[config.mk]
export PLATFORM = asap7
export DESIGN_NAME = uart_cmd_decoder
export DESIGN_NICKNAME = d
export VERILOG_FILES = /design/src/rtl/uart_cmd_decoder_pkg.sv /design/src/rtl/hamming_7_4_decoder.sv /design/src/rtl/uart_cmd_decoder.sv
export SDC_FILE = /design/constraint.sdc
export NUM_CORES = 1
export LEC_CHECK = 0
export ABC_AREA = 1
export ABC_CLOCK_PERIOD_IN_PS = 450
export BUFFER_PORTS_ARGS = -buffer_cell BUFx4_ASAP7_75t_R
export CAP_MARGIN = 20
export CORE_MARGIN = 3
export CORE_UTILIZATION = 57
export CORNER = BC
export CTS_CLUSTER_SIZE = 10
export DETAILED_ROUTE_END_ITERATION = 16
export GPL_TIMING_DRIVEN = 0
export PLACE_DENSITY_LB_ADDON = 0.25
export REMOVE_ABC_BUFFERS = 1
export SETUP_SLACK_MARGIN = 2.0
export SYNTH_ARGS = -nofsm -noshare
export SYNTH_HDL_FRONTEND = slang
export SYNTH_SLANG_ARGS = --single-unit
[constraint.sdc]
# times in ps, capacitances in fF
create_clock -name clk -period 450 [get_ports clk]
set_input_delay 112.5 -clock clk [delete_from_list [all_inputs] [get_ports clk]]
set_output_delay 112.5 -clock clk [all_outputs]
set_load 2 [all_outputs]
[src/rtl/uart_cmd_decoder_pkg.sv]
`default_nettype none
// +----------------------------------------------------------------------+
// | Module  : uart_cmd_decoder_pkg                                       |
// | Brief   : Shared command nibbles, reply bytes and FSM encodings for  |
// |           the UART command decoder.                                  |
// | Rev     : 1.0  initial release                                       |
// +----------------------------------------------------------------------+
package uart_cmd_decoder_pkg;

  // Command nibbles carried in the Hamming(7,4) payload
  localparam logic [3:0] CMD_ON     = 4'h6;
  localparam logic [3:0] CMD_OFF    = 4'hD;
  localparam logic [3:0] CMD_TOGGLE = 4'h9;
  localparam logic [3:0] CMD_PING   = 4'h3;

  // Default reply bytes
  localparam logic [7:0] ACK_BYTE_DEFAULT = 8'h3C;
  localparam logic [7:0] NAK_BYTE_DEFAULT = 8'hC3;

  // FSM encoding
  typedef logic [2:0] state_t;
  localparam state_t ST_IDLE      = 3'd0;
  localparam state_t ST_DECODE    = 3'd1;
  localparam state_t ST_REPLY     = 3'd2;
  localparam state_t ST_WAIT_BUSY = 3'd3;
  localparam state_t ST_WAIT_DONE = 3'd4;

  // True for the four nibbles the application understands
  function automatic logic is_known_cmd(input logic [3:0] nib);
    return (nib == CMD_ON) || (nib == CMD_OFF) ||
           (nib == CMD_TOGGLE) || (nib == CMD_PING);
  endfunction

endpackage
`default_nettype wire

[src/rtl/hamming_7_4_decoder.sv]
`default_nettype none
// +----------------------------------------------------------------------+
// | Module  : hamming_7_4_decoder                                        |
// | Brief   : Combinational Hamming(7,4) decoder. Bit order [0..6] is    |
// |           p1,p2,d1,p3,d2,d3,d4. Single-bit correction of the data    |
// |           bits is compiled in with HAMMING_CORRECT_EN.               |
// | Rev     : 1.0  initial release                                       |
// +----------------------------------------------------------------------+
module hamming_7_4_decoder (
  input  logic [6:0] hamming_in,
  output logic [3:0] data_out,
  output logic [2:0] syndrome,
  output logic       error_detected
);

  // Syndrome is the 1-based position of a single flipped bit (0 = clean)
  always_comb begin
    syndrome = {hamming_in[3] ^ hamming_in[4] ^ hamming_in[5] ^ hamming_in[6],
                hamming_in[1] ^ hamming_in[2] ^ hamming_in[5] ^ hamming_in[6],
                hamming_in[0] ^ hamming_in[2] ^ hamming_in[4] ^ hamming_in[6]};
    error_detected = (syndrome != 3'd0);
  end

`ifdef HAMMING_CORRECT_EN
  // Flip a data bit when the syndrome points at it; parity-bit errors need no fix
  always_comb begin
    data_out = {hamming_in[6] ^ (syndrome == 3'd7),
                hamming_in[5] ^ (syndrome == 3'd6),
                hamming_in[4] ^ (syndrome == 3'd5),
                hamming_in[2] ^ (syndrome == 3'd3)};
  end
`else
  // Raw data bits; any error is left for the caller to reject
  always_comb begin
    data_out = {hamming_in[6], hamming_in[5], hamming_in[4], hamming_in[2]};
  end
`endif

endmodule
`default_nettype wire

[src/rtl/uart_cmd_decoder.sv]
`default_nettype none
// +----------------------------------------------------------------------+
// | Module  : uart_cmd_decoder                                           |
// | Brief   : Decodes Hamming(7,4) command bytes from uart_rx, strobes   |
// |           command pulses and answers ACK/NAK through uart_tx.        |
// |           Optional macro HAMMING_CORRECT_EN enables 1-bit repair.    |
// | Rev     : 1.0  initial release                                       |
// +----------------------------------------------------------------------+
module uart_cmd_decoder
  import uart_cmd_decoder_pkg::*;
#(
  parameter logic [7:0]  ACK_BYTE   = ACK_BYTE_DEFAULT,
  parameter logic [7:0]  NAK_BYTE   = NAK_BYTE_DEFAULT,
  parameter int unsigned TX_TIMEOUT = 1024,
  parameter int unsigned ERR_CNT_W  = 8
) (
  input  logic                 clk,
  input  logic                 reset,
  input  logic [7:0]           rx_data,
  input  logic                 rx_done,
  input  logic                 rx_parity_error,
  input  logic                 tx_busy,
  output logic [7:0]           tx_data,
  output logic                 start_tx,
  output logic [3:0]           cmd_nibble,
  output logic                 cmd_valid,
  output logic                 cmd_on,
  output logic                 cmd_off,
  output logic                 cmd_toggle,
  output logic                 err_corrected,
  output logic                 err_reject,
  output logic                 overrun,
  output logic [ERR_CNT_W-1:0] err_count,
  output logic                 busy
);

  localparam int unsigned      TMO_W    = $clog2(TX_TIMEOUT + 1);
  localparam logic [TMO_W-1:0] TMO_LAST = TMO_W'(TX_TIMEOUT - 1);

  state_t                 state_q, state_d;
  logic [7:0]             rx_byte_q, rx_byte_d;
  logic                   rx_par_q, rx_par_d;
  logic [7:0]             tx_data_q, tx_data_d;
  logic [3:0]             nibble_q, nibble_d;
  logic [TMO_W-1:0]       tmo_cnt_q, tmo_cnt_d;
  logic [ERR_CNT_W-1:0]   err_cnt_q, err_cnt_d;

  logic [3:0]             ham_nibble;
  logic [2:0]             ham_syndrome;
  logic                   ham_detected;
  logic                   hamming_err;
  logic                   syn_reject;
  logic                   corrected_hit;
  logic                   reject;
  logic                   tx_timeout;
  logic [1:0]             err_inc;
  logic [ERR_CNT_W:0]     err_sum;

  hamming_7_4_decoder u_hamming (
    .hamming_in     (rx_byte_q[6:0]),
    .data_out       (ham_nibble),
    .syndrome       (ham_syndrome),
    .error_detected (ham_detected)
  );

  assign hamming_err = ham_detected && (ham_syndrome != 3'd0);

`ifdef HAMMING_CORRECT_EN
  assign syn_reject    = 1'b0;
  assign corrected_hit = hamming_err;
`else
  assign syn_reject    = hamming_err;
  assign corrected_hit = 1'b0;
`endif

  assign reject     = rx_byte_q[7] || rx_par_q || syn_reject || !is_known_cmd(ham_nibble);
  assign tx_timeout = (state_q == ST_WAIT_BUSY) && !tx_busy && (tmo_cnt_q == TMO_LAST);

  // State and datapath registers; reset aborts any transaction at once
  always_ff @(posedge clk or negedge reset) begin
    if (!reset) begin
      state_q   <= ST_IDLE;
      rx_byte_q <= 8'h00;
      rx_par_q  <= 1'b0;
      tx_data_q <= 8'h00;
      nibble_q  <= 4'h0;
      tmo_cnt_q <= '0;
      err_cnt_q <= '0;
    end else begin
      state_q   <= state_d;
      rx_byte_q <= rx_byte_d;
      rx_par_q  <= rx_par_d;
      tx_data_q <= tx_data_d;
      nibble_q  <= nibble_d;
      tmo_cnt_q <= tmo_cnt_d;
      err_cnt_q <= err_cnt_d;
    end
  end

  // Next-state and datapath updates, including the saturating error counter
  always_comb begin
    state_d   = state_q;
    rx_byte_d = rx_byte_q;
    rx_par_d  = rx_par_q;
    tx_data_d = tx_data_q;
    nibble_d  = nibble_q;
    tmo_cnt_d = tmo_cnt_q;

    case (state_q)
      ST_IDLE: begin
        if (rx_done) begin
          rx_byte_d = rx_data;
          rx_par_d  = rx_parity_error;
          state_d   = ST_DECODE;
        end
      end
      ST_DECODE: begin
        tx_data_d = reject ? NAK_BYTE : ACK_BYTE;
        nibble_d  = ham_nibble;
        state_d   = ST_REPLY;
      end
      ST_REPLY: begin
        if (!tx_busy) begin
          tmo_cnt_d = '0;
          state_d   = ST_WAIT_BUSY;
        end
      end
      ST_WAIT_BUSY: begin
        if (tx_busy) begin
          state_d = ST_WAIT_DONE;
        end else if (tx_timeout) begin
          state_d = ST_IDLE;
        end else begin
          tmo_cnt_d = tmo_cnt_q + 1'b1;
        end
      end
      ST_WAIT_DONE: begin
        if (!tx_busy) begin
          state_d = ST_IDLE;
        end
      end
      default: state_d = ST_IDLE;
    endcase

    // Reject, overrun and timeout can coincide, so add them together
    err_inc   = {1'b0, err_reject} + {1'b0, overrun} + {1'b0, tx_timeout};
    err_sum   = {1'b0, err_cnt_q} + {{(ERR_CNT_W-1){1'b0}}, err_inc};
    err_cnt_d = err_sum[ERR_CNT_W] ? {ERR_CNT_W{1'b1}} : err_sum[ERR_CNT_W-1:0];
  end

  // Output decode: strobes live only in DECODE, start_tx only in REPLY
  always_comb begin
    cmd_valid     = (state_q == ST_DECODE) && !reject;
    cmd_on        = cmd_valid && (ham_nibble == CMD_ON);
    cmd_off       = cmd_valid && (ham_nibble == CMD_OFF);
    cmd_toggle    = cmd_valid && (ham_nibble == CMD_TOGGLE);
    err_reject    = (state_q == ST_DECODE) && reject;
    err_corrected = (state_q == ST_DECODE) && corrected_hit;
    overrun       = rx_done && (state_q != ST_IDLE);
    start_tx      = (state_q == ST_REPLY) && !tx_busy;
    busy          = (state_q != ST_IDLE);
    cmd_nibble    = (state_q == ST_DECODE) ? ham_nibble : nibble_q;
    tx_data       = tx_data_q;
    err_count     = err_cnt_q;
  end

endmodule
`default_nettype wire
==> results of run 1 <==
## cell families (layout without fill, tap and decap cells)
| family | Yosys count | in the layout | synth area share, % |
|---|---|---|---|
| AOI/OAI and AO/OA | 61 | 61 | 18.5 |
| adders and majority gates | 2 | 2 | 1.20 |
| buffers and inverters | 56 | 89 | 9.06 |
| DFF | 37 | 37 | 41.3 |
| other | 2 | 38 | 0.258 |
| and+or+nand+nor | 99 | 99 | 29.7 |
## through the flow
| step | utilization [%] | power (mW) | hold slack, ps | std cells | setup WS [ps] |
|---|---|---|---|---|---|
| floorplan | - | 0.477 | 38.5 | 278 | 15.6 |
| CTS | 72.7 | 0.660 | 40.1 | 380 | 6.80 |
| global placement | 71.5 | 0.587 | 40.1 | 372 | -25.1 |
| global route | 72.9 | 0.681 | 41.6 | 380 | 7.20 |
| finish | 72.9 | 0.653 | 40.2 | 380 | 25.8 |
| detailed placement | 71.5 | 0.591 | 40.1 | 372 | -29.2 |
## cell usage in the layout (no fill, tap or decap)
| cell type | count |
|---|---|
| NAND2x1 | 32 |
| BUFx4 | 40 |
| FAx1 | 2 |
| OR4x1 | 1 |
| BUFx2 | 6 |
| NOR3x1 | 1 |
| NOR3x2 | 3 |
| AND4x1 | 1 |
| NAND2x2 | 5 |
| AO21x1 | 20 |
| DFFASRHQNx1 | 37 |
| NOR2x1 | 18 |
| NAND3x2 | 1 |
| NOR2x2 | 1 |
| AND3x1 | 20 |
| INVx3 | 1 |
| OR3x1 | 1 |
| BUFx8 | 1 |
| AND2x2 | 8 |
| OAI21x1 | 19 |
| TIELOx1 | 1 |
| OR2x2 | 2 |
| TIEHIx1 | 37 |
| AOI21x1 | 5 |
| OA211x2 | 1 |
| NAND3x1 | 3 |
| OA21x2 | 16 |
| AND5x1 | 2 |
| INVx1 | 39 |
| INVx2 | 2 |
## critical path, stage by stage (launching register included)
cell and delay [ps]:
DFFASRHQNx1 57, INVx1 24, AND3x1 53, INVx1 25, NOR2x1 24, FAx1 48, OR2x2 27, FAx1 25
AND2x2 25, NAND2x1 11, NOR2x1 15, AND2x2 20, AND3x1 26, INVx1 15, OAI21x1 7
## power groups by stage
stage          Sequential, mW  Combinational (mW)  Clock (mW)
6_report                0.213               0.371      0.0693
5_1_grt                 0.217               0.390      0.0744
4_1_cts                 0.213               0.375      0.0711
3_5_place_dp            0.217               0.374           0
3_3_place_gp            0.216               0.371           0
2_1_floorplan           0.212               0.265           0
## path summary, 6_finish.rpt
path	end
max in group asynchronous	tmo_cnt_q[1]$_DFFE_PN0P_
max reg2reg	err_count[2]$_DFF_PN0_
min in group asynchronous	nibble_q[0]$_DFF_PN0_
max	err_count[2]$_DFF_PN0_
min reg2reg	tx_data[5]$_DFFE_PN0P_
min	tx_data[5]$_DFFE_PN0P_
## cell usage after synthesis, drive strengths merged (4+ instances only)
library cell and n:
NAND2 37, OA21 16, AND3 20, OAI21 19, NAND3 4, AO21 20
NOR2 19, DFFASRHQN 37, BUF 15, AOI21 5, NOR3 4, INV 41
AND2 8
## layer usage
layer	up-vias	wire length, um
M5	0	24
M3	136	320
M1	904	-
M4	30	56
M6	0	0
M2	1260	240
M7	-	0
## cell type report
cell class                 instances  area [um^2]  share of cell area, %
tap                               54         1.57                   3.86
tie                               38         1.66                   4.08
clock buffer                       7        0.612                   1.50
multi-input combinational        162         16.9                   41.5
clock inverter                     1       0.0729                  0.179
timing repair buffer              40         4.08                   10.0
inverter                          41         1.82                   4.47
sequential                        37         14.0                   34.4
## state kept, by name (all words and copies together), names as in the netlist
name and flops:
tx_data 2, rx_par_q 1, tmo_cnt_q 11, err_count 8, nibble_q 4, rx_byte_q 8, state_q 3
## what timing repair did
| action | in CTS | in global routing |
|---|---|---|
| setup endpoints to repair | 0 | 5 |
| gates resized for setup | 0 | 1 |
| hold buffers | 0 | 0 |
==> metrics.yaml, run 1 <==
run_status:
  status: "complete, no violations"
setup_path:
  r2r_start: "state_q[0]$_DFFE_PN0P_"
  cp_max_fo: 14
  cp-end-kind: "flip-flop"
  cp.arrival_ps: 449
  startpoint: "state_q[0]$_DFFE_PN0P_"
  crit_type: "flip-flop to flip-flop"
  required_ps: 475
  worstSetupStartpointType: "flip-flop"
  reg2reg_setup_slack_ps: 26
  r2r_cells: 14
clock_network:
  path_clk_slew_ps: 25
  cts_buffers: 5
  cts.path.max_buffers: 2
  cts_sinks: 37
  h-tree-depth: 2
  cts-root-buf: "BUFx2"
  clock_latency_ps: 38
  postCtsSetupBuffers: 0
  cts_tree: "done"
hold_path:
  hold_depth: 1
  hp-class: "flip-flop to flip-flop"
  min_from: "tx_data[5]$_DFFE_PN0P_"
finish:
  fill_cells: 309
  drive_above_1_share_pct: 26.7
  fin_area_um2: 40.8
  syn_to_final_growth_pct: 20.0
  diodes: 0
  finalNetCount: 340
detailed_routing:
  via_per_inst: 6.13
  wl_per_cell_um: 1.69
  route.vias.total: 2330
  first_iter_violations: 62
  routed_wl_um: 641
  antenna_left: 0
  drc: 0
  drt_pass1_iterations: 3
die:
  coreArea_um2: 55.9
  die_area_um2: 188
  initial_core_util_pct: 60.8
  die_h_um: 13.7
  std_cell_rows: 27
  ios: 42
  dieWidth_um: 13.7
logic_synthesis:
  syn_area_per_cell_um2: 0.132
  seq_area_frac_synth_pct: 41.3
  synthFlopType: "DFFASRHQNx1"
  async_flop_share_pct: 100
  synth_cell_types: 29
  ys_top_cells_by_area: "DFFASRHQNx1 (41%), NAND2x1 (8.2%), OAI21x1 (6.5%)"
  synth_top_area_share_pct: 41.3
  synth-seq-cells: 37
  synth_top_cell_by_area: "DFFASRHQNx1"
  syn-cell-area_um2: 34.0
  yosysWarningCount: 1
  synthCells: 257
grt:
  grt.m4_usage_pct: 1.57
  grt_usage_pct: 4.20
  grt_max_degree: 38
  top_usage_layer: "M2"
  use_m2_pct: 9.23
  grt_overflow: 0
  grt_pass1_wl_um: 1060
  grt_pass1_vias: 2119
  use_m3_pct: 8.23
place:
  dp_hpwl_um: 514
  placed_cell_area_um2: 39.9
  port_buffers: 40
  place_congestion: 0.536
timing:
  final.setup_skew_ps: 3.31
  fin_crit_sh_pct: 94.3
  timing.fmax_mhz: 2360
  rsz0062_at_grt: "no"
  tightest_slew_ps: 101
  drv_slew: 0
  slew_headroom_pct: 68.5
  finalSetupTns_ps: 0
  setup_viol: 0
  fin_crit_ps: 424
  finalHoldViolations: 0
power:
  power_frac_comb_pct: 56.7
  sequentialPowerShare_pct: 32.6
  power_density_nw_per_um2: 16000
  power.switching_mw: 0.273
  ir_worst_vdd_v: 0.00387
  clkPwrFrac_pct: 10.6
  p_leak_nw: 19.7
  switching_share_pct: 41.8
  internal-power_mw: 0.381
flow_run:
  drv_cap: 0
Power figures use the tool's default switching activity.
==> run 2, diff against run 1 <==
- CELL_PAD_IN_SITES_DETAIL_PLACEMENT: unset -> 1
- CELL_PAD_IN_SITES_GLOBAL_PLACEMENT: unset -> 2
- CORE_UTILIZATION: 57 -> 37
==> metrics.yaml, run 2 (synthesis gave the netlist of run 1 again) <==
timing:
  final.setup_skew_ps: 3.19  # -0.117 ps
  rsz0062_at_grt: "no"
  finalHoldViolations: 0  # unchanged
  holdWs_ps: 40.8  # +0.596 ps
  fin_crit_ps: 425  # +1.10 ps
  tightest_slew_ps: 104  # +3.56 ps
  fin_crit_sh_pct: 94.5  # +0.24 points
  drv_slew: 0  # unchanged
  timing.fmax_mhz: 2350  # -0.26%
  slew_headroom_pct: 67.4  # -1.1 points
  setup_viol: 0  # unchanged
detailed_routing:
  first_iter_violations: 39  # -37%
  routed_wl_um: 711  # +11%
  wl_per_cell_um: 1.81  # +7.5%
  antenna_left: 0  # unchanged
  route.vias.total: 2295  # -1.5%
  dr_wl_m3_um: 359  # +12%
  via_per_inst: 5.85  # -4.5%
  dr.max_layer_used: "M5"
  drc: 0  # unchanged
  drt_pass1_iterations: 3  # unchanged
  drt-m2-wl_um: 290  # +21%
  m4_length_um: 37  # -34%
place:
  dp_hpwl_um: 565  # +10%
  place_inst: 386  # +3.8%
  port_buffers: 40  # unchanged
  place_congestion: 0.506  # -5.5%
die:
  initial_core_util_pct: 38.9  # -22 points
  die_h_um: 15.6  # +14%
  coreArea_um2: 87.2  # +56%
  dieWidth_um: 15.6  # +14%
  ios: 42  # unchanged
  std_cell_rows: 34  # +26%
  die_area_um2: 243  # +29%
setup_path:
  reg2reg_setup_slack_ps: 25  # about the same
  required_ps: 475  # about the same
  cp_max_fo: 14  # unchanged
  startpoint: "state_q[0]$_DFFE_PN0P_"
  cp-end-kind: "flip-flop"
  cp-endpoint: "err_count[2]$_DFF_PN0_"
  cp.arrival_ps: 450  # about the same
  crit_type: "flip-flop to flip-flop"
  r2r_cells: 14  # unchanged
  worstSetupStartpointType: "flip-flop"
  r2r_start: "state_q[0]$_DFFE_PN0P_"
  crit-reg2reg-capture: "err_count[2]$_DFF_PN0_"
grt:
  grt_overflow: 0  # unchanged
  grt_pass1_vias: 2226  # +5.0%
  grt_max_degree: 38  # unchanged
  grt_pass1_wl_um: 1140  # +8.1%
  grt_usage_pct: 3.59  # -0.61 points
finish:
  largest_register_ffs: 11  # unchanged
  layout_common_cells: "BUFx4 (40), INVx1 (39), DFFASRHQNx1 (37), TIEHIx1 (37), NAND2x1 (32)"
  final_cells: 392  # +3.2%
  largest_register: "tmo_cnt_q"
  syn_to_final_growth_pct: 20.9
  diodes: 0  # unchanged
  finalNetCount: 340  # unchanged
  fill_cells: 615  # +99%
  drive_above_1_share_pct: 26.2  # -0.45 points
  final_common_cell: "BUFx4"
power:
  switching_share_pct: 41.6  # -0.13 points
  ir_worst_vdd_v: 0.00304  # -21%
  clkPwrFrac_pct: 10.5  # about the same
  power_frac_comb_pct: 57.0  # +0.3 points
  p_leak_nw: 19.7  # about the same
  sequentialPowerShare_pct: 32.5  # about the same
  power.switching_mw: 0.272  # -0.26%
  power.total_mw: 0.654  # about the same
  power_density_nw_per_um2: 15900  # -0.73%
  internal-power_mw: 0.382  # +0.27%
clock_network:
  cts_buffers: 5  # unchanged
  cts-root-buf: "BUFx2"
  path_clk_slew_ps: 24  # about the same
  cts.path.max_buffers: 2  # unchanged
  cts_hold_buf: 0  # unchanged
  h-tree-depth: 2  # unchanged
  clock_latency_ps: 38  # about the same
  cts_tree: "done"
  cts_sinks: 37  # unchanged
flow_run:
  drv_cap: 0  # unchanged
run_status:
  status: "complete, no violations"
hold_path:
  hold_depth: 1  # unchanged
  hp-class: "flip-flop to flip-flop"
-- run 2: final cells by class --
type / count / area, um^2 / share of cell area, %
well taps: 68 / 1.98 / 4.83
tie cells: 38 / 1.66 / 4.05
inverters: 41 / 1.82 / 4.44
clock buffers: 6 / 0.598 / 1.45
multi-input cells: 162 / 16.9 / 41.2
repair buffers: 40 / 4.08 / 9.94
flip-flops and latches: 37 / 14.0 / 34.1
-- run 2: critical path, cell delays in order, from the launching register on --
cell,delay [ps]
DFFASRHQNx1,57
INVx1,25
AND3x1,53
INVx1,26
NOR2x1,24
FAx1,47
OR2x2,27
FAx1,26
AND2x2,25
NAND2x1,11
NOR2x1,15
AND2x2,20
AND3x1,26
INVx1,15
OAI21x1,8
-- run 2: repair_timing --
| action | in CTS | in global routing |
|---|---|---|
| gates resized for setup | 1 | 0 |
| setup endpoints to repair | 2 | 0 |
| hold endpoints to repair | 0 | 0 |
| setup buffers | 0 | 0 |
-- run 2: layer usage --
| metal | GRT usage, % | vias to the layer above |
|---|---|---|
| M5 | 0.956 | 0 |
| M7 | 0 | - |
| M2 | 7.67 | 1286 |
| M1 | - | 901 |
| M3 | 7.45 | 77 |
| M4 | 1.26 | 31 |
| M6 | 0 | 0 |
-- run 2: worst min path at each step --
stage / from / end / slack (ps)
after floorplan: tx_data[5]$_DFFE_PN0P_ / tx_data[5]$_DFFE_PN0P_ / 38
after global placement: tx_data[5]$_DFFE_PN0P_ / tx_data[5]$_DFFE_PN0P_ / 40
after detailed placement: tx_data[5]$_DFFE_PN0P_ / tx_data[5]$_DFFE_PN0P_ / 41
after CTS: tx_data[5]$_DFFE_PN0P_ / tx_data[5]$_DFFE_PN0P_ / 41
after global routing: tx_data[5]$_DFFE_PN0P_ / tx_data[5]$_DFFE_PN0P_ / 42
final: tx_data[5]$_DFFE_PN0P_ / tx_data[5]$_DFFE_PN0P_ / 41
-- run 2: power by group through the flow --
stage                     Clock, mW  Sequential (mW)  Combinational, mW
after floorplan                   0            0.212              0.265
after global placement            0            0.216              0.376
after detailed placement          0            0.217              0.379
after CTS                    0.0705            0.213              0.380
after global routing         0.0746            0.216              0.393
final                        0.0688            0.212              0.372
-- run 2: per-stage QoR --
stage                     setup slack [ps]  util (%)  setup TNS [ps]  area (um^2)
after floorplan                       15.6         -               0         34.3
after detailed placement             -34.5      46.3            -180         40.4
after CTS                             20.8      47.1               0         41.1
after global placement               -32.3      46.3            -164         40.4
final                                 24.7      47.1               0         41.1
after global routing                  4.09      47.1               0         41.1
==> run 3, diff against run 2 <==
- ABC_AREA: 1 -> unset
- SKIP_LAST_GASP: unset -> 1
==> metrics.yaml, run 3 <==
finish:
  drive_above_1_share_pct: 31.0  # +4.8 points
  syn_to_final_growth_pct: 23.4
  layout_common_cells: "BUFx4 (40), DFFASRHQNx1 (37), TIEHIx1 (37)"
  largest_register_ffs: 11  # unchanged
  finalNetCount: 293  # -14%
  diodes: 0  # unchanged
  largest_register: "tmo_cnt_q"
  fill_cells: 512  # -17%
  final_common_cell: "BUFx4"
  fin_area_um2: 36.5  # -11%
  post-route-util_pct: 47.3  # +0.26 points
logic_synthesis:
  synth-seq-cells: 37  # unchanged
  synth_cell_types: 29  # unchanged
  synthFlopType: "DFFASRHQNx1"
  synth_top_cell_by_area: "DFFASRHQNx1"
  synthCells: 210  # -18%
  ys_top_cells_by_area: "DFFASRHQNx1 (47%), AO21x1 (6.8%), OA21x2 (6.2%)"
  synth_commonest_cells: "DFFASRHQNx1 (37), INVx1 (24), AO21x1 (23)"
  yosysWarningCount: 1  # unchanged
  yosysMostFrequentCell: "DFFASRHQNx1"
  syn_area_per_cell_um2: 0.141  # +6.4%
  synth_top_area_share_pct: 47.5  # +6.2 points
  async_flop_share_pct: 100  # unchanged
  seq_area_frac_synth_pct: 47.5  # +6.2 points
  syn-cell-area_um2: 29.5  # -13%
power:
  ir_worst_vdd_v: 0.00316  # +4.0%
  power_density_nw_per_um2: 17400  # +9.3%
  p_leak_nw: 19.1  # -3.2%
clock_network:
  clock_latency_ps: 38  # about the same
  cts_sinks: 37  # unchanged
  path_clk_slew_ps: 24  # about the same
  cts_tree: "done"
  cts-root-buf: "BUFx2"
  h-tree-depth: 2  # unchanged
  postCtsSetupBuffers: 0  # unchanged
  cts_hold_buf: 0  # unchanged
  cts_resized: 0  # -1
  cts.path.max_buffers: 2  # unchanged
  cts_buffers: 5  # unchanged
setup_path:
  cp_slowest_cell: "DFFASRHQNx1"
  worstPathCellList: "OR4x2, OR4x1, NOR2x1, AND2x2, FAx1, OR2x2, FAx1, INVx1, OR4x1, OR2x2, NOR3x1, OR2x2"
  cp_max_fo: 8  # -6
  required_ps: 475  # about the same
  cp.arrival_ps: 439  # -11 ps
  startpoint: "tmo_cnt_q[0]$_DFFE_PN0P_"
  worstSetupStartpointType: "flip-flop"
  r2r_start: "tmo_cnt_q[0]$_DFFE_PN0P_"
  path_buf_inv: 1  # -2
  cpPeakStageDelay_ps: 60  # +3 ps
  cp-end-kind: "flip-flop"
  crit_type: "flip-flop to flip-flop"
  crit_family: "simple AND/OR/NAND/NOR gates"
  cpMostUsedCell: "OR2x2"
place:
  port_buffers: 40  # unchanged
  placed_cell_area_um2: 35.9  # -11%
  place_congestion: 0.508  # +0.38%
  dp_hpwl_um: 481  # -15%
timing:
  finalSetupTns_ps: 0  # unchanged
  setup_viol: 0  # unchanged
  slew_headroom_pct: 62.6  # -4.8 points
  final.setup_skew_ps: 3.54  # +0.342 ps
  timing.fmax_mhz: 2420  # +2.7%
  finalHoldViolations: 0  # unchanged
  rsz0062_at_grt: "no"
  fin_crit_sh_pct: 92.0  # -2.5 points
  fin_crit_ps: 414  # -11.4 ps
  tightest_slew_ps: 120  # +15.4 ps
  drv_slew: 0  # unchanged
  holdWs_ps: 36.9  # -3.86 ps
die:
  ios: 42  # unchanged
  std_cell_rows: 32  # -5.9%
  coreArea_um2: 77.0  # -12%
  die_area_um2: 223  # -8.1%
  dieWidth_um: 14.9  # -4.1%
  initial_core_util_pct: 38.4  # -0.57 points
  die_h_um: 14.9  # -4.1%
detailed_routing:
  drt-m2-wl_um: 265  # -8.6%
  antenna_left: 0  # unchanged
  dr_wl_m3_um: 259  # -28%
  wl_per_cell_um: 1.79  # -1.5%
  route.vias.total: 1987  # -13%
  routed_wl_um: 609  # -14%
  drt_pass1_iterations: 2  # -1
  via_per_inst: 5.83  # -0.47%
  first_iter_violations: 38  # -2.6%
  m4_length_um: 54  # +46%
  drc: 0  # unchanged
grt:
  grt_overflow: 0  # unchanged
  grt_pass1_wl_um: 982  # -14%
  grt_pass1_vias: 1920  # -14%
  grt_usage_pct: 3.33  # -0.27 points
  grt_max_degree: 38  # unchanged
hold_path:
  min_from: "tmo_cnt_q[10]$_DFFE_PN0P_"
  hp-class: "flip-flop to flip-flop"
flow_run:
  drv_cap: 0  # unchanged
run_status:
  status: "complete, no violations"
## run 3: cell types whose count changed after synthesis, sizes merged, moves of 4 or more
cell	change
NAND2	-24
INV	-17
AND3	-13
OR3	+9
NOR2	-6
OAI21	-5
OR2	+5
OR4	+5
NAND3	-4
## run 3: kinds of logic after synthesis
| group | Yosys count | share of synthesized area, % |
|---|---|---|
| AO/OA/AOI/OAI | 59 | 20.2 |
| buffers and inverters | 39 | 7.65 |
| flip-flops | 37 | 47.5 |
| adder cells (fa/ha/maj) | 2 | 1.38 |
| XOR/XNOR | 1 | 0.543 |
| other | 2 | 0.296 |
| AND/OR/NAND/NOR | 70 | 22.4 |
## run 3: report_power, final
group / total, mW / switching [mW] / leakage, nW / internal (mW)
Sequential: 0.249 / 0.0628 / 4.27 / 0.186
Clock: 0.0688 / 0.0387 / 0.446 / 0.0300
Combinational: 0.317 / 0.143 / 14.4 / 0.174
Total: 0.634 / 0.244 / 19.1 / 0.390
## run 3: worst reg2reg max path: stages, from the launching register on
cell and delay (ps):
DFFASRHQNx1 60, OR4x2 44, OR4x1 50, NOR2x1 20, AND2x2 19, FAx1 42, OR2x2 27, FAx1 26
INVx1 14, OR4x1 33, OR2x2 26, NOR3x1 20, OR2x2 21
## run 3: layout make-up
type | count | area, um^2 | share of cell area, %
flip-flops and latches | 37 | 14.0 | 38.5
tie cells | 38 | 1.66 | 4.56
well taps | 64 | 1.87 | 5.12
multi-input cells | 132 | 13.2 | 36.1
repair buffers | 40 | 4.08 | 11.2
inverters | 24 | 1.05 | 2.88
clock buffers | 6 | 0.598 | 1.64
## run 3: per-layer routing
metal	part of all wire, %	track usage, %	vias to the layer above
M6	0	0	0
M3	43	5.86	76
M7	0	0	-
M5	4.8	1.24	0
M4	8.9	1.69	24
M1	-	-	780
M2	44	7.52	1107
## run 3: final timing paths
check | to | slack (ps) | cells past startpoint
min | tmo_cnt_q[10]$_DFFE_PN0P_ | 37 | 1
max reg2reg | err_count[2]$_DFF_PN0_ | 36 | 12
max in group asynchronous | tmo_cnt_q[7]$_DFFE_PN0P_ | 347 | 1
max | err_count[2]$_DFF_PN0_ | 36 | 12
min in group asynchronous | nibble_q[1]$_DFF_PN0_ | 82 | 1
min reg2reg | tmo_cnt_q[10]$_DFFE_PN0P_ | 37 | 1
## run 3: through the flow
| stage | total power, mW | instances | setup WS (ps) |
|---|---|---|---|
| finish | 0.634 | 341 | 36.1 |
| global route | 0.663 | 341 | 19.7 |
| CTS | 0.641 | 341 | 37.0 |
| detailed placement | 0.574 | 335 | 37.0 |
| global placement | 0.571 | 335 | 37.4 |
| floorplan | 0.487 | 231 | 67.0 |
